--- config.mk ---
export PLATFORM = ihp-sg13g2
export DESIGN_NAME = vga_frame_monitor_flat
export DESIGN_NICKNAME = d
export VERILOG_FILES = /design/src/rtl/vga_frame_monitor_if.sv /design/src/rtl/vga_frame_monitor.sv /design/src/flat_wrapper.sv
export SDC_FILE = /design/constraint.sdc
export NUM_CORES = 1
export LEC_CHECK = 0
export BUFFER_PORTS_ARGS = -buffer_cell sg13g2_buf_2
export CAP_MARGIN = 25
export CORE_UTILIZATION = 56
export DETAILED_ROUTE_END_ITERATION = 7
export GPL_TIMING_DRIVEN = 0
export PLACE_DENSITY = 0.79
export SYNTH_ARGS = -nofsm -noshare
export SYNTH_HDL_FRONTEND = slang
export SYNTH_SLANG_ARGS = --single-unit
--- constraint.sdc ---
create_clock -name clk -period 1.86 [get_ports clk]
set_input_delay 0.186 -clock clk [delete_from_list [all_inputs] [get_ports clk]]
set_output_delay 0.186 -clock clk [all_outputs]
set_load 0.1 [all_outputs]
--- src/rtl/vga_frame_monitor_if.sv ---
// VGA pin bundle seen by the frame monitor: syncs plus 4:4:4 colour.
// Pure wiring, no latency; the monitor only listens and never drives these pins.
// No backpressure: the source owns every signal, the sink samples them.
interface vga_frame_monitor_if;
  logic       hsync;
  logic       vsync;
  logic [3:0] vga_r;
  logic [3:0] vga_g;
  logic [3:0] vga_b;

  modport master (output hsync, output vsync, output vga_r, output vga_g, output vga_b);
  modport slave  (input  hsync, input  vsync, input  vga_r, input  vga_g, input  vga_b);
endinterface

--- src/rtl/vga_frame_monitor.sv ---
// VGA receive-side checker: recovers x/y, checks line/frame timing, locks, captures a probe pixel.
// Latency: inputs registered once, edges seen one cycle later; status pulses are registered (+1 cycle).
// No backpressure: pure sink, every input sample is consumed every clock.
module vga_frame_monitor #(
  parameter int CLKS_PER_PIXEL = 4,
  parameter int H_ACTIVE       = 640,
  parameter int H_TOTAL        = 800,
  parameter int H_SYNC         = 96,
  parameter int H_BACK         = 48,
  parameter int V_ACTIVE       = 480,
  parameter int V_TOTAL        = 525,
  parameter int V_SYNC         = 2,
  parameter int V_BACK         = 33,
  parameter int LOCK_FRAMES    = 2
) (
  input  logic                clk,
  input  logic                reset,
  vga_frame_monitor_if.slave  vga,
  input  logic [9:0]          probe_x,
  input  logic [9:0]          probe_y,
  output logic                locked,
  output logic [15:0]         frame_count,
  output logic [7:0]          err_count,
  output logic                timing_err,
  output logic                blank_err,
  output logic                probe_valid,
  output logic [11:0]         probe_rgb
);

  localparam int PH_W = (CLKS_PER_PIXEL > 1) ? $clog2(CLKS_PER_PIXEL) : 1;

  localparam logic [PH_W-1:0] PH_LAST   = PH_W'(CLKS_PER_PIXEL - 1);
  localparam logic [PH_W-1:0] PH_SAMPLE = PH_W'(CLKS_PER_PIXEL / 2);
  localparam logic [11:0]     LINE_CLKS = 12'(H_TOTAL * CLKS_PER_PIXEL - 1);
  localparam logic [11:0]     SYNC_CLKS = 12'(H_SYNC * CLKS_PER_PIXEL);
  localparam logic [10:0]     FRAME_LINES = 11'(V_TOTAL);
  localparam logic [9:0]      VSYNC_LINES = 10'(V_SYNC);
  localparam logic [9:0]      X_START = 10'(H_SYNC + H_BACK);
  localparam logic [9:0]      X_END   = 10'(H_SYNC + H_BACK + H_ACTIVE);
  localparam logic [9:0]      Y_START = 10'(V_SYNC + V_BACK);
  localparam logic [9:0]      Y_END   = 10'(V_SYNC + V_BACK + V_ACTIVE);
  localparam logic [7:0]      LOCK_GOOD = 8'(LOCK_FRAMES);

  typedef enum logic [1:0] {
    ST_UNLOCKED = 2'd0,
    ST_ACQUIRE  = 2'd1,
    ST_LOCKED   = 2'd2
  } state_e;

  // Input sampling: stage 1 is the working copy, stage 2 only serves edge detection.
  logic        hs1_q, hs1_d, hs2_q, hs2_d;
  logic        vs1_q, vs1_d, vs2_q, vs2_d;
  logic [11:0] rgb1_q, rgb1_d;

  // Timing measurement counters.
  logic [11:0]     line_clks_q, line_clks_d;
  logic [11:0]     low_clks_q, low_clks_d;
  logic [PH_W-1:0] phase_q, phase_d;
  logic [9:0]      pix_cnt_q, pix_cnt_d;
  logic [9:0]      v_line_q, v_line_d;
  logic [9:0]      vs_lines_q, vs_lines_d;

  // Lock tracking.
  state_e      state_q, state_d;
  logic [7:0]  good_q, good_d;
  logic        frame_bad_q, frame_bad_d;
  logic [15:0] frame_count_q, frame_count_d;
  logic [7:0]  err_count_q, err_count_d;

  // Registered pulse / capture outputs.
  logic        timing_err_q, timing_err_d;
  logic        blank_err_q, blank_err_d;
  logic        probe_valid_q, probe_valid_d;
  logic [11:0] probe_rgb_q, probe_rgb_d;

  // Combinational events.
  logic        hs_edge, hs_rise, vs_edge, vs_rise;
  logic [10:0] lines_at_vs;
  logic        line_err, frame_err, err_any;
  logic        tracking, strobe, in_active;
  logic [9:0]  pix_x, pix_y;
  logic        blank_hit, probe_hit, good_frame;

  // Sync edges: falling edge is the sync assertion, rising edge ends the pulse.
  assign hs_edge = hs2_q & ~hs1_q;
  assign hs_rise = ~hs2_q & hs1_q;
  assign vs_edge = vs2_q & ~vs1_q;
  assign vs_rise = ~vs2_q & vs1_q;

  // Position is meaningless until a vsync edge has aligned v_line, so decode only after that.
  assign tracking = (state_q != ST_UNLOCKED);

  // Sample pipeline and line/frame timing counters with their error checks.
  always_comb begin
    hs1_d  = vga.hsync;
    hs2_d  = hs1_q;
    vs1_d  = vga.vsync;
    vs2_d  = vs1_q;
    rgb1_d = {vga.vga_r, vga.vga_g, vga.vga_b};

    line_clks_d = line_clks_q;
    low_clks_d  = low_clks_q;
    phase_d     = phase_q;
    pix_cnt_d   = pix_cnt_q;
    v_line_d    = v_line_q;
    vs_lines_d  = vs_lines_q;

    if (hs_edge)                      line_clks_d = 12'd0;
    else if (line_clks_q != 12'hFFF)  line_clks_d = line_clks_q + 12'd1;

    if (hs_edge)                             low_clks_d = 12'd1;
    else if (!hs1_q && low_clks_q != 12'hFFF) low_clks_d = low_clks_q + 12'd1;

    if (hs_edge || phase_q == PH_LAST) phase_d = '0;
    else                               phase_d = phase_q + PH_W'(1);

    if (hs_edge)                                         pix_cnt_d = 10'd0;
    else if (phase_q == PH_LAST && pix_cnt_q != 10'h3FF) pix_cnt_d = pix_cnt_q + 10'd1;

    // A coincident hsync edge belongs to the frame being closed, then v_line restarts at 0.
    lines_at_vs = {1'b0, v_line_q} + {10'd0, hs_edge};
    if (vs_edge)                           v_line_d = 10'd0;
    else if (hs_edge && v_line_q != 10'h3FF) v_line_d = v_line_q + 10'd1;

    if (vs_edge)                                       vs_lines_d = {9'd0, hs_edge};
    else if (hs_edge && !vs1_q && vs_lines_q != 10'h3FF) vs_lines_d = vs_lines_q + 10'd1;

    line_err  = (hs_edge && line_clks_q != LINE_CLKS) ||
                (hs_rise && low_clks_q != SYNC_CLKS);
    frame_err = (vs_edge && lines_at_vs != FRAME_LINES) ||
                (vs_rise && vs_lines_q != VSYNC_LINES);
    err_any   = tracking && (line_err || frame_err);
  end

  // Pixel decode: blanking violations and probe capture at the mid-pixel strobe.
  always_comb begin
    strobe    = (phase_q == PH_SAMPLE);
    in_active = (pix_cnt_q >= X_START) && (pix_cnt_q < X_END) &&
                (v_line_q >= Y_START) && (v_line_q < Y_END);
    pix_x     = pix_cnt_q - X_START;
    pix_y     = v_line_q - Y_START;
    blank_hit = tracking && strobe && !in_active && (rgb1_q != 12'd0);
    probe_hit = tracking && strobe && in_active && (pix_x == probe_x) && (pix_y == probe_y);

    blank_err_d   = blank_hit;
    probe_valid_d = probe_hit;
    probe_rgb_d   = probe_hit ? rgb1_q : probe_rgb_q;
  end

  // Lock FSM next state, good-frame counting and error accounting.
  always_comb begin
    state_d       = state_q;
    good_d        = good_q;
    frame_count_d = frame_count_q;
    frame_bad_d   = vs_edge ? 1'b0 : (frame_bad_q | err_any);
    good_frame    = vs_edge && !err_any && !frame_bad_q;
    timing_err_d  = err_any;
    err_count_d   = (err_any && err_count_q != 8'hFF) ? err_count_q + 8'd1 : err_count_q;

    case (state_q)
      ST_UNLOCKED: begin
        if (vs_edge) begin
          state_d = ST_ACQUIRE;
          good_d  = 8'd0;
        end
      end
      ST_ACQUIRE: begin
        if (err_any) begin
          good_d = 8'd0;
        end else if (good_frame) begin
          good_d        = good_q + 8'd1;
          frame_count_d = frame_count_q + 16'd1;
          if (good_q + 8'd1 == LOCK_GOOD) state_d = ST_LOCKED;
        end
      end
      ST_LOCKED: begin
        if (err_any) begin
          state_d = ST_ACQUIRE;
          good_d  = 8'd0;
        end else if (good_frame) begin
          frame_count_d = frame_count_q + 16'd1;
        end
      end
      default: begin
        state_d = ST_UNLOCKED;
        good_d  = 8'd0;
      end
    endcase
  end

  // State registers; syncs reset to their idle-high level so reset creates no edge.
  always_ff @(posedge clk) begin
    if (reset) begin
      hs1_q         <= 1'b1;
      hs2_q         <= 1'b1;
      vs1_q         <= 1'b1;
      vs2_q         <= 1'b1;
      rgb1_q        <= 12'd0;
      line_clks_q   <= 12'd0;
      low_clks_q    <= 12'd0;
      phase_q       <= '0;
      pix_cnt_q     <= 10'd0;
      v_line_q      <= 10'd0;
      vs_lines_q    <= 10'd0;
      state_q       <= ST_UNLOCKED;
      good_q        <= 8'd0;
      frame_bad_q   <= 1'b0;
      frame_count_q <= 16'd0;
      err_count_q   <= 8'd0;
      timing_err_q  <= 1'b0;
      blank_err_q   <= 1'b0;
      probe_valid_q <= 1'b0;
      probe_rgb_q   <= 12'd0;
    end else begin
      hs1_q         <= hs1_d;
      hs2_q         <= hs2_d;
      vs1_q         <= vs1_d;
      vs2_q         <= vs2_d;
      rgb1_q        <= rgb1_d;
      line_clks_q   <= line_clks_d;
      low_clks_q    <= low_clks_d;
      phase_q       <= phase_d;
      pix_cnt_q     <= pix_cnt_d;
      v_line_q      <= v_line_d;
      vs_lines_q    <= vs_lines_d;
      state_q       <= state_d;
      good_q        <= good_d;
      frame_bad_q   <= frame_bad_d;
      frame_count_q <= frame_count_d;
      err_count_q   <= err_count_d;
      timing_err_q  <= timing_err_d;
      blank_err_q   <= blank_err_d;
      probe_valid_q <= probe_valid_d;
      probe_rgb_q   <= probe_rgb_d;
    end
  end

  assign locked      = (state_q == ST_LOCKED);
  assign frame_count = frame_count_q;
  assign err_count   = err_count_q;
  assign timing_err  = timing_err_q;
  assign blank_err   = blank_err_q;
  assign probe_valid = probe_valid_q;
  assign probe_rgb   = probe_rgb_q;

endmodule

--- src/flat_wrapper.sv ---
// flat-port wrapper written by rule: the top's interface ports become plain ports
module vga_frame_monitor_flat 
#(
  parameter int CLKS_PER_PIXEL = 4,
  parameter int H_ACTIVE       = 640,
  parameter int H_TOTAL        = 800,
  parameter int H_SYNC         = 96,
  parameter int H_BACK         = 48,
  parameter int V_ACTIVE       = 480,
  parameter int V_TOTAL        = 525,
  parameter int V_SYNC         = 2,
  parameter int V_BACK         = 33,
  parameter int LOCK_FRAMES    = 2
)
  (clk, reset, probe_x, probe_y, locked, frame_count, err_count, timing_err, blank_err, probe_valid, probe_rgb, vga_hsync, vga_vsync, vga_vga_r, vga_vga_g, vga_vga_b);
  vga_frame_monitor_if vga_i ();
  input  logic clk;
  input  logic reset;
  input  logic [9:0] probe_x;
  input  logic [9:0] probe_y;
  output logic locked;
  output logic [15:0] frame_count;
  output logic [7:0] err_count;
  output logic timing_err;
  output logic blank_err;
  output logic probe_valid;
  output logic [11:0] probe_rgb;
  input wire logic [$bits(vga_i.hsync)-1:0] vga_hsync;
  input wire logic [$bits(vga_i.vsync)-1:0] vga_vsync;
  input wire logic [$bits(vga_i.vga_r)-1:0] vga_vga_r;
  input wire logic [$bits(vga_i.vga_g)-1:0] vga_vga_g;
  input wire logic [$bits(vga_i.vga_b)-1:0] vga_vga_b;
  assign vga_i.hsync = vga_hsync;
  assign vga_i.vsync = vga_vsync;
  assign vga_i.vga_r = vga_vga_r;
  assign vga_i.vga_g = vga_vga_g;
  assign vga_i.vga_b = vga_vga_b;
  vga_frame_monitor #(.CLKS_PER_PIXEL(CLKS_PER_PIXEL), .H_ACTIVE(H_ACTIVE), .H_TOTAL(H_TOTAL), .H_SYNC(H_SYNC), .H_BACK(H_BACK), .V_ACTIVE(V_ACTIVE), .V_TOTAL(V_TOTAL), .V_SYNC(V_SYNC), .V_BACK(V_BACK), .LOCK_FRAMES(LOCK_FRAMES)) u_core (.clk(clk), .reset(reset), .vga(vga_i), .probe_x(probe_x), .probe_y(probe_y), .locked(locked), .frame_count(frame_count), .err_count(err_count), .timing_err(timing_err), .blank_err(blank_err), .probe_valid(probe_valid), .probe_rgb(probe_rgb));
endmodule
# --- Word level (Yosys, flattened, before mapping) ---
# Index checks and enable logic that the tools add are counted.
word_totals:
  ff_bits: 122
classes:
  mux: 15
  add_sub_neg: 12
  bitwise: 10
  eq_ne: 23
  reduce_logical: 43
  n_lt_le_gt_ge: 4
ops:
  columns: ["op", "n"]
  rows:
  - ["12-bit != test, second input constant", 3]
  - ["8-bit two-way mux", 4]
  - ["10-bit by 1-bit adder with 10-bit output, second input constant", 3]
  - ["10-bit != test, second input constant", 3]
  - ["12-bit by 1-bit adder with 12-bit output, second input constant", 2]
  - ["8-bit case mux with 3 select lines", 1]
  - ["1-bit logical AND", 22]
  - ["10-bit == test", 2]
  - ["10-bit less-than comparator, second input constant", 2]
  - ["16-bit by 1-bit adder with 16-bit output, second input constant", 1]
  - ["8-bit by 1-bit adder with 8-bit output, second input constant", 2]
  - ["12-bit by 9-bit != test with 1-bit output, second input constant", 1]
  - ["12-bit nonzero test", 1]
  - ["10-bit by 1-bit adder with 11-bit output", 1]
  - ["11-bit by 10-bit != test with 1-bit output, second input constant", 1]
  - ["10-bit by 6-bit greater-or-equal comparator with 1-bit output, second input constant", 1]
  - ["10-bit by 8-bit greater-or-equal comparator with 1-bit output, second input constant", 1]
  - ["2-bit two-way mux", 5]
  - ["10-bit by 2-bit != test with 1-bit output, second input constant", 1]
  - ["10-bit by 6-bit subtractor with 10-bit output, second input constant", 1]
  - ["10-bit by 8-bit subtractor with 10-bit output, second input constant", 1]
  - ["8-bit by 2-bit == test with 1-bit output, second input constant", 1]
  - ["2-bit by 1-bit != test with 1-bit output, second input constant", 4]
  - ["8-bit != test, second input constant", 1]
  - ["17 further kinds", 42]

# --- Logic depth before layout (Yosys ltp) ---
# Gate-level depths: netlist of run 1.
depth:
  ltp_word: 14
  depth_mapped: 10
  ltp_nobuf: 7

# --- Least setup slack after synthesis of run 1 ---
# OpenSTA, ideal clock, no wires.
synth_path:
  kind: "flip-flop to flip-flop"
  from: "reg u_core.frame_count_q[0], in the netlist u_core.frame_count[0]"
  to: "reg u_core.frame_count_q[14], in the netlist u_core.frame_count[14]"
  required_ps: 1734
  path_stages_with_launch: 7
  setup_slack_ps: 241
  arrival_time_ps: 1492
  path_cell_list: "dfrbpq_1 -> nand4_1 -> nor2_1 -> nand4_1 -> nor4_2 -> nand4_1 -> a21oi_1"
synth_via:
  elab_chain_len: 1
synth_rtl:
  columns: ["item", "line", "source"]
  rows:
  - ["from (decl)", "vga_frame_monitor.sv:67", "logic [15:0] frame_count_q, frame_count_d;"]
  - ["from (signal assigned)", "vga_frame_monitor.sv:229", "frame_count_q <= frame_count_d;"]
  - ["16-bit by 1-bit adder with 16-bit output", "vga_frame_monitor.sv:172, vga_frame_monitor.sv:181", null]
# Every way passes these cells.
# A chain may end at the register's enable or synchronous reset.

# --- Final worst setup path of run 1 ---
layout_path:
  from: "reg u_core.line_clks_q[3]"
  to: "reg u_core.frame_count_q[6], in the netlist u_core.frame_count[6]"
layout_via:
  elab_chain_len: 9
  elab_cells_between_ends: 10
  classes_between: "1 x eq/ne; 1 x bitwise; 8 x reduce/logical"
layout_rtl:
  columns: ["item", "line", "source"]
  rows:
  - ["from (decl)", "vga_frame_monitor.sv:56", "logic [11:0] line_clks_q, line_clks_d;"]
  - ["from (signal assigned)", "vga_frame_monitor.sv:220", "line_clks_q <= line_clks_d;"]
  - ["12-bit != test (*)", "vga_frame_monitor.sv:128", "line_err = (hs_edge && line_clks_q != LINE_CLKS) ||"]
  - ["1-bit logical AND (*)", "vga_frame_monitor.sv:128", null]
  - ["1-bit logical OR (*)", "vga_frame_monitor.sv:128", null]
  - ["1-bit logical OR (*)", "vga_frame_monitor.sv:132", "err_any = tracking && (line_err || frame_err);"]
  - ["1-bit logical AND (*)", "vga_frame_monitor.sv:132", null]
  - ["1-bit zero test", "vga_frame_monitor.sv:156", "good_frame = vs_edge && !err_any && !frame_bad_q;"]
  - ["1-bit logical AND (2 in series)", "vga_frame_monitor.sv:156", null]
  - ["3-bit AND reduction (no source line) (*)", null, null]
# Every way passes the cells marked *; elsewhere a longest branch is shown, timed or not.

==> results of run 1 <==
==> worst max-delay path: cells and delay by family (launching register included) <==
kind            cells  cell delay [ps]
xor+xnor            1              140
compound gates      2              240
flops               1              220
simple gates        4              600
buf+inv             4              460
==> layout make-up <==
class | count | area share [%]
repair buffers | 130 | 8.27
clock buffers | 49 | 9.59
inverters | 29 | 1.01
flip-flops and latches | 122 | 38.1
plain buffers | 45 | 2.41
multi-input cells | 531 | 34.7
tie cells | 122 | 5.65
clock inverters | 6 | 0.208
==> cells in the mapped netlist (all sizes together) <==
cell	count	area (sq um)
nand2	40	294
xor2	34	494
nand3	37	336
dfrbpq	122	5980
a221oi	3	43.5
buf	47	379
nor2b	54	490
tiehi	1	7.26
mux2	14	254
xnor2	43	624
nor4	24	283
nor2	104	755
and3	5	63.5
and4	6	87.1
a21o	1	12.7
and2	15	136
a22oi	11	119
o21ai	26	236
or4	3	43.5
or3	6	76.2
nand3b	6	76.2
nand4	25	272
nand2b	10	90.7
inv	29	158
nor3	22	214
or2	7	63.5
a21oi	35	318
==> state kept, by name (all words and copies together) (netlist names) <==
| signal | cells |
|---|---|
| u_core.hs1_q | 1 |
| u_core.state_q | 2 |
| u_core.blank_err | 1 |
| u_core.pix_cnt_q | 10 |
| u_core.rgb1_q | 12 |
| u_core.err_count | 8 |
| u_core.vs1_q | 1 |
| u_core.vs2_q | 1 |
| u_core.frame_bad_q | 1 |
| u_core.low_clks_q | 12 |
| u_core.probe_rgb | 12 |
| u_core.timing_err | 1 |
| u_core.v_line_q | 10 |
| u_core.phase_q | 2 |
| u_core.vs_lines_q | 10 |
| u_core.probe_valid | 1 |
| u_core.line_clks_q | 12 |
| u_core.frame_count | 16 |
| u_core.hs2_q | 1 |
| u_core.good_q | 8 |
==> timing repair <==
action | CTS | global route
hold buffers | 14 | 0
endpoints found under the hold margin | 14 | 0
setup buffers | 7 | 15
setup endpoints to repair | 36 | 36
gates resized for setup | 9 | 22
pin swaps | 6 | 16
==> power groups by stage <==
stage / logic [mW] / registers (mW) / clock network [mW]
detailed placement: 0.250 / 3.63 / 0
finish: 0.298 / 3.60 / 3.54
floorplan: 0.157 / 3.64 / 0
CTS: 0.274 / 3.60 / 3.57
global placement: 0.235 / 3.63 / 0
global route: 0.329 / 3.60 / 3.70
==> metal layers <==
layer   GRT usage [%]  part of all wire, %
Metal5              0               0.0089
Metal4         0.0684                  2.5
Metal3           13.2                   40
Metal2           24.8                   58
==> metrics by stage <==
| step | cell area, sq um | setup WS [ps] | std cells | hold slack [ps] | power [mW] |
|---|---|---|---|---|---|
| detailed placement | 13600 | -492 | 945 | 282 | 3.88 |
| floorplan | 12800 | 241 | 851 | 256 | 3.79 |
| finish | 15700 | 88.0 | 1034 | 237 | 7.45 |
| CTS | 15500 | 8.82 | 1020 | 177 | 7.45 |
| global placement | 13500 | -219 | 925 | 270 | 3.86 |
| global route | 15700 | -42.2 | 1034 | 237 | 7.64 |
==> worst max path at each step <==
stage,slack (ps),to,startpoint
global placement,-220,u_core.probe_rgb[10]$_SDFFE_PP0P_,u_core.pix_cnt_q[5]$_SDFFE_PP0P_
CTS,9,u_core.frame_count[14]$_SDFFE_PP0P_,u_core.state_q[1]$_SDFFE_PP0P_
global route,-40,u_core.frame_count[6]$_SDFFE_PP0P_,u_core.v_line_q[5]$_SDFFE_PP0P_
detailed placement,-490,u_core.probe_rgb[10]$_SDFFE_PP0P_,u_core.pix_cnt_q[7]$_SDFFE_PP0P_
finish,90,u_core.frame_count[6]$_SDFFE_PP0P_,u_core.line_clks_q[3]$_SDFFE_PP0P_
floorplan,240,u_core.frame_count[14]$_SDFFE_PP0P_,u_core.frame_count[0]$_SDFFE_PP0P_
==> logic make-up after synthesis <==
kind of cell	count (synthesis)	synth area share, %
compound gates	76	6.12
xor+xnor	77	9.39
other cells	1	0.0610
buf+inv	76	4.51
flops	122	50.2
simple gates	364	27.6
mux	14	2.13
==> flow_metrics.py, run 1 <==
metrics = {
    "pwr": {
        "p_clk_share_pct": 47.6,
        "powerDensity_nw_per_um2": 475,
        "p_leak_nw": 434,
        "seq_power_share_pct": 48.4,
        "switching_share_pct": 15.9,
        "ir_drop_mv": 20.9,
        "combPwrFrac_pct": 4.0,
        "internal_power_mw": 6.26,
        "p_switching_mw": 1.18,
    },
    "synthesis": {
        "synth_warnings": 1,
        "syn_area_sq_um": 11900,
        "postSynthCellCount": 730,
        "synth-seq-cells": 122,
        "ys_seq_area_share_pct": 50.2,
        "yosysUniqueCellTypes": 32,
        "postSynthAreaPerCell_sq_um": 16.3,
    },
    "setup_path": {
        "path_cells": "nand4_1 > or4_1 > a22oi_1 > buf_2 > nand3_1 > buf_2 > buf_1 > buf_4 > a21oi_1 > xnor2_1 > nor2_1",
        "arrival_ps": 2010,
        "path_max_fanout": 8,
        "startpoint_type": "flop",
        "reg2reg_slack_ps": 90,
        "cp_slowest_cell": "or4_1",
        "crit_top_cell": "buf_2",
        "r2r_cells": 11,
        "worstSetupPathType": "reg2reg",
        "r2r-start": "u_core.line_clks_q[3]$_SDFFE_PP0P_",
        "slowest_delay_ps": 240,
        "worstSetupEndpointType": "flop",
        "r2r-end": "u_core.frame_count[6]$_SDFFE_PP0P_",
        "worstPathRequired_ps": 2100,
    },
    "final_layout": {
        "layout.nets": 1066,
        "multi_input_area_sq_um": 5450,
        "fin_util_pct": 75.1,
        "drive_gt1_share_pct": 16.2,
        "layout_commonest_cell": "tiehi",
        "antennaDiodeCount": 0,
        "syn_to_final_growth_pct": 31.7,
        "regArea_sq_um": 5980,
        "layout_common_cells": "tiehi, dfrbpq_1, nor2_1",
        "fill_cells": 915,
    },
    "timing": {
        "fmax_ghz": 0.564,
        "tightest_slew_ps": 572,
        "finClkSkew_ps": 7.34,
        "drv_fanout": 1,
        "min_period_ps": 1770,
        "fin_crit_sh_pct": 95.3,
        "finalHoldViolCount": 0,
        "setup_tns_ps": 0,
        "slew_viol_final": 0,
        "slew_headroom_pct": 77.2,
        "finalSetupViolCount": 0,
    },
    "floorplan": {
        "die_h_um": 181,
        "die_x_um": 181,
        "taps": 0,
        "die-area_sq_um": 32700,
        "rows": 38,
        "floorplan.initialDensity_pct": 57.0,
        "ios": 76,
        "coreArea_sq_um": 20900,
    },
    "detailed_routing": {
        "post_drt_wl_per_cell_um": 21.7,
        "ant_nets": 0,
        "drt_iter0_drc": 304,
        "vias": 5635,
        "dr.pass1.iters": 4,
        "wl_metal3_mm": 8.92,
        "wirelength_mm": 22.5,
        "wl_metal4_um": 556,
        "avgViaCountPerCell": 5.45,
        "drc": 0,
        "drt-metal2-wl_mm": 13.0,
    },
    "hold_path": {
        "hp-class": "in2reg",
        "hold_start": "probe_y[9]",
        "hold_path_end": "u_core.probe_valid$_SDFF_PP0_",
        "hold_depth": 7,
    },
    "cts": {
        "clock_sinks": 122,
        "clk_pin_slew_ps": 20,
        "clk_path_buf_depth": 3,
        "cts_tree": "built",
        "cts_buffers": 49,
        "clk_latency_ps": 360,
        "htree_levels": 5,
        "cts_root_buffer": "buf_8",
    },
    "global_route": {
        "grt_pass1_vias": 5622,
        "antenna_found_initial": 0,
        "grt_use_total_pct": 9.17,
        "grt_first_pass_wirelength_mm": 35.4,
        "overflow": 0,
        "grt_max_degree": 17,
    },
    "run": {
        "max-cap-violations": 0,
    },
    "placed_design": {
        "dpl.hpwl_mm": 15.8,
        "place.gp.congestion": 0.516,
        "io_buffers": 74,
    },
    "status": {
        "outcome": "finished, violations left",
        "violations": "fanout limit",
    },
}
No activity file was read; power rests on OpenSTA's default activity.
==> run 2, diff against run 1 <==
==> constraint.sdc (replaced) <==
create_clock -name clk -period 1.86 [get_ports clk]
set_input_delay 0.372 -clock clk [delete_from_list [all_inputs] [get_ports clk]]
set_output_delay 0.372 -clock clk [all_outputs]
set_load 0.1 [all_outputs]
==> flow_metrics.py, run 2 (synthesized netlist as in run 1, its figures left out) <==
metrics = {
    "status": {
        "outcome": "finished, violations left",
        "violations": "fanout limit",
    },
    "detailed_routing": {
        "ant_nets": 0,
        "dr.pass1.iters": 4,
        "wl_metal3_mm": 8.91,
        "wirelength_mm": 22.2,
        "vias": 5577,
        "avgViaCountPerCell": 5.47,
        "drt_iter0_drc": 304,
        "drt-metal2-wl_mm": 12.7,
        "post_drt_wl_per_cell_um": 21.7,
        "drc": 0,
        "wl_metal4_um": 610,
    },
    "setup_path": {
        "startpoint_type": "flop",
        "worstPathRequired_ps": 2080,
        "path_cells": "nand4_1 > or4_1 > a22oi_1 > buf_2 > nand3_1 > buf_4 > nor4_2 > a22oi_1 > o21ai_1",
        "crit_top_cell": "a22oi_1",
        "cp_slowest_cell": "nor4_2",
        "worstSetupEndpointType": "flop",
        "worstSetupPathType": "reg2reg",
        "critPathTopFamily": "simple AND/OR/NAND/NOR gates",
        "cp_num_buf_inv": 2,
        "slowest_delay_ps": 280,
        "r2r_cells": 9,
        "path_max_fanout": 5,
        "arrival_ps": 1980,
        "cp.depth": 9,
    },
    "cts": {
        "clk_path_buf_depth": 3,
        "clock_sinks": 122,
        "cts_tree": "built",
        "clk_pin_slew_ps": 20,
        "cts_root_buffer": "buf_8",
        "htree_levels": 5,
        "cts_buffers": 49,
        "holdBufCountCts": 0,
        "clk_latency_ps": 360,
    },
    "timing": {
        "whs_ps": 163,
        "drv_fanout": 1,
        "finalSetupViolCount": 0,
        "slew_viol_final": 0,
        "slew_headroom_pct": 77.2,
        "finalHoldViolCount": 0,
        "fin_crit_sh_pct": 94.5,
        "min_period_ps": 1760,
        "tightest_slew_ps": 571,
        "finClkSkew_ps": 7.35,
        "fmax_ghz": 0.569,
    },
    "floorplan": {
        "die-area_sq_um": 32700,
        "die_h_um": 181,
        "coreArea_sq_um": 20900,
        "floorplan.initialDensity_pct": 57.0,
        "rows": 38,
        "ios": 76,
        "taps": 0,
        "die_x_um": 181,
    },
    "pwr": {
        "ir_drop_mv": 20.9,
        "p_leak_nw": 440,
        "powerDensity_nw_per_um2": 481,
    },
    "final_layout": {
        "stdcell_count": 1020,
        "largest_reg_flops": 16,
        "fin_util_pct": 74.0,
        "regArea_sq_um": 5980,
        "drive_gt1_share_pct": 16.5,
        "layout_common_cells": "tiehi, dfrbpq_1, nor2_1",
        "antennaDiodeCount": 0,
        "syn_to_final_growth_pct": 29.8,
        "multi_input_area_sq_um": 5450,
        "fill_cells": 943,
        "layout.nets": 1052,
        "layout_commonest_cell": "tiehi",
    },
    "global_route": {
        "grt_pass1_vias": 5581,
        "grt_use_total_pct": 9.07,
        "overflow": 0,
        "grt_max_degree": 17,
        "antenna_found_initial": 0,
        "grt_first_pass_wirelength_mm": 35.0,
    },
    "placed_design": {
        "place.gp.congestion": 0.516,
        "io_buffers": 74,
        "post-place-cells": 945,
        "dpl.hpwl_mm": 15.8,
    },
    "run": {
        "max-cap-violations": 0,
    },
    "hold_path": {
        "hold_depth": 2,
        "hp-class": "in2reg",
    },
}
## run 2: where the power goes
part	total [mW]	switching [mW]	internal [mW]
logic	0.279	0.174	0.105
registers	3.60	0.0142	3.59
clock network	3.55	0.993	2.55
## run 2: per-layer routing
layer / share of wire, % / track usage, %
Metal5: 0 / 0
Metal4: 2.8 / 0.0684
Metal3: 40 / 13.2
Metal2: 57 / 24.3
## run 2: worst paths after layout
check	from	end	slack, ps
worst min-delay path	vga_vga_b[3]	u_core.rgb1_q[3]$_SDFF_PP0_	160
worst max register to register	u_core.line_clks_q[3]$_SDFFE_PP0P_	u_core.good_q[1]$_SDFFE_PP0P_	100
worst max-delay path	u_core.line_clks_q[3]$_SDFFE_PP0P_	u_core.good_q[1]$_SDFFE_PP0P_	100
worst min register to register	u_core.phase_q[0]$_SDFF_PP0_	u_core.phase_q[0]$_SDFF_PP0_	290
## run 2: timing repair
action,CTS,global route
setup buffers,7,15
endpoints found under the setup margin,36,36
resized for setup,9,22
pin swaps,6,16
## run 2: cell type report
type | count | share of cell area (%)
Clock inverter | 6 | 0.211
Timing Repair Buffer | 116 | 6.92
Sequential cell | 122 | 38.7
Multi-Input combinational cell | 531 | 35.3
Clock buffer | 49 | 9.73
Buffer | 45 | 2.44
Inverter | 29 | 1.02
Tie cell | 122 | 5.73
## run 2: metrics by stage
stage | setup WS (ps) | total power [mW] | setup TNS (ps) | area [sq um]
final | 103 | 7.43 | 0 | 15500
after global routing | -42.2 | 7.62 | -165 | 15500
after CTS | 8.82 | 7.43 | 0 | 15200
after detailed placement | -564 | 3.88 | -9660 | 13600
after global placement | -310 | 3.86 | -3550 | 13500
after floorplan | 211 | 3.79 | 0 | 12800
==> run 3, diff against run 2 <==
Settings changed: MAX_ROUTING_LAYER from default to Metal4.
==> flow_metrics.py, run 3 (synthesized netlist as in run 1, its figures left out) <==
metrics = {
    "timing": {
        "finClkSkew_ps": 7.35,
        "finalHoldViolCount": 0,
        "fmax_ghz": 0.564,
        "finalSetupViolCount": 0,
        "setup_tns_ps": 0,
        "slew_viol_final": 0,
        "fin_crit_sh_pct": 95.3,
        "tightest_slew_ps": 546,
        "slew_headroom_pct": 78.2,
        "min_period_ps": 1770,
        "drv_fanout": 1,
    },
    "pwr": {
        "p_leak_nw": 440,
        "finalPower_mw": 7.43,
        "powerDensity_nw_per_um2": 481,
        "ir_drop_mv": 20.9,
    },
    "status": {
        "outcome": "finished, violations left",
        "violations": "fanout limit",
    },
    "placed_design": {
        "place.gp.congestion": 0.641,
        "dpl.hpwl_mm": 15.8,
        "io_buffers": 74,
    },
    "global_route": {
        "antenna_found_initial": 0,
        "grt_pass1_vias": 5617,
        "overflow": 0,
        "grt_first_pass_wirelength_mm": 35.1,
        "grt_use_total_pct": 12.6,
        "grt_max_degree": 17,
    },
    "setup_path": {
        "cp_slowest_cell": "or4_1",
        "path_max_fanout": 8,
        "slowest_delay_ps": 240,
        "startpoint_type": "flop",
        "crit_top_cell": "buf_2",
        "worstPathRequired_ps": 2100,
        "worstSetupPathType": "reg2reg",
        "cp_num_buf_inv": 4,
        "worstSetupEndpointType": "flop",
        "critPathTopFamily": "simple AND/OR/NAND/NOR gates",
        "arrival_ps": 2010,
        "path_cells": "nand4_1 > or4_1 > a22oi_1 > buf_2 > nand3_1 > buf_2 > buf_1 > buf_4 > a21oi_1 > xnor2_1 > nor2_1",
    },
    "floorplan": {
        "rows": 38,
        "die_h_um": 181,
        "coreArea_sq_um": 20900,
        "die-area_sq_um": 32700,
        "ios": 76,
        "floorplan.initialDensity_pct": 57.0,
        "die_x_um": 181,
        "taps": 0,
    },
    "final_layout": {
        "largest_reg_flops": 16,
        "fin_util_pct": 74.0,
        "drive_gt1_share_pct": 16.5,
        "antennaDiodeCount": 0,
        "fill_cells": 943,
        "layout_commonest_cell": "tiehi",
        "syn_to_final_growth_pct": 29.8,
        "layout.nets": 1052,
        "layout_common_cells": "tiehi, dfrbpq_1, nor2_1",
    },
    "detailed_routing": {
        "avgViaCountPerCell": 5.43,
        "post_drt_wl_per_cell_um": 21.7,
        "vias": 5535,
        "wirelength_mm": 22.2,
        "drc": 0,
        "dr.pass1.iters": 4,
        "drt_iter0_drc": 275,
        "ant_nets": 0,
    },
    "cts": {
        "clock_sinks": 122,
        "htree_levels": 5,
        "cts_buffers": 49,
        "cts_root_buffer": "buf_8",
        "clk_path_buf_depth": 3,
        "holdBufCountCts": 0,
        "clk_pin_slew_ps": 20,
        "clk_latency_ps": 360,
        "cts_tree": "built",
    },
    "run": {
        "max-cap-violations": 0,
    },
    "hold_path": {
        "hp-class": "in2reg",
    },
}
-- run 3: cell counts in the layout (fill, tap and decap cells not counted) --
No cell type changed its count.
-- run 3: metal layers --
| layer | vias up | wire, um | track usage, % | part of all wire [%] |
|---|---|---|---|---|
| Metal5 | - | 0 | - | 0 |
| Metal4 | 0 | 513 | 0.0684 | 2.3 |
| Metal3 | 102 | 8950 | 13.2 | 40 |
| Metal2 | 2417 | 12700 | 24.3 | 57 |
| Metal1 | 3016 | - | - | - |
-- run 3: worst reg2reg max path, stage delays in order (launching register included) --
cell	delay [ps]
dfrbpq_1	220
nand4_1	170
or4_1	240
a22oi_1	110
buf_2	120
nand3_1	150
buf_2	120
buf_1	100
buf_4	110
a21oi_1	120
xnor2_1	140
nor2_1	50
-- run 3: path summary, 6_finish.rpt --
| check | cells after the start | to | start | slack, ps |
|---|---|---|---|---|
| worst max-delay path | 11 | u_core.frame_count[6]$_SDFFE_PP0P_ | u_core.line_clks_q[4]$_SDFFE_PP0P_ | 90 |
| worst min-delay path | 2 | u_core.rgb1_q[3]$_SDFF_PP0_ | vga_vga_b[3] | 160 |
| worst max register to register | 11 | u_core.frame_count[6]$_SDFFE_PP0P_ | u_core.line_clks_q[4]$_SDFFE_PP0P_ | 90 |
| worst min register to register | 1 | u_core.phase_q[0]$_SDFF_PP0_ | u_core.phase_q[0]$_SDFF_PP0_ | 300 |
-- run 3: power breakdown --
group	switching, mW	internal, mW
combinational	0.174	0.105
sequential	0.0142	3.59
clock	0.995	2.55
-- run 3: repair_timing --
action	in CTS	in global routing
gates cloned	0	0
resized for setup	9	22
pin swaps	6	16
setup endpoints to repair	36	36
setup buffers	7	15
-- run 3: area by class of cell --
cell class / count / area (sq um) / share of cell area (%)
Sequential cell: 122 / 5980 / 38.7
Multi-Input combinational cell: 531 / 5450 / 35.3
Clock buffer: 49 / 1500 / 9.73
Timing Repair Buffer: 116 / 1070 / 6.92
Tie cell: 122 / 885 / 5.73
Buffer: 45 / 377 / 2.44
Inverter: 29 / 158 / 1.02
Clock inverter: 6 / 32.7 / 0.211
-- run 3: metrics by stage --
stage               hold WS (ps)  instance area [sq um]  cells  worst slack [ps]
global placement             270                  13500    925              -310
CTS                          144                  15200   1006              8.82
finish                       162                  15500   1020              88.0
detailed placement           282                  13600    945              -564
global route                 136                  15500   1020             -42.2
floorplan                    256                  12800    851               211
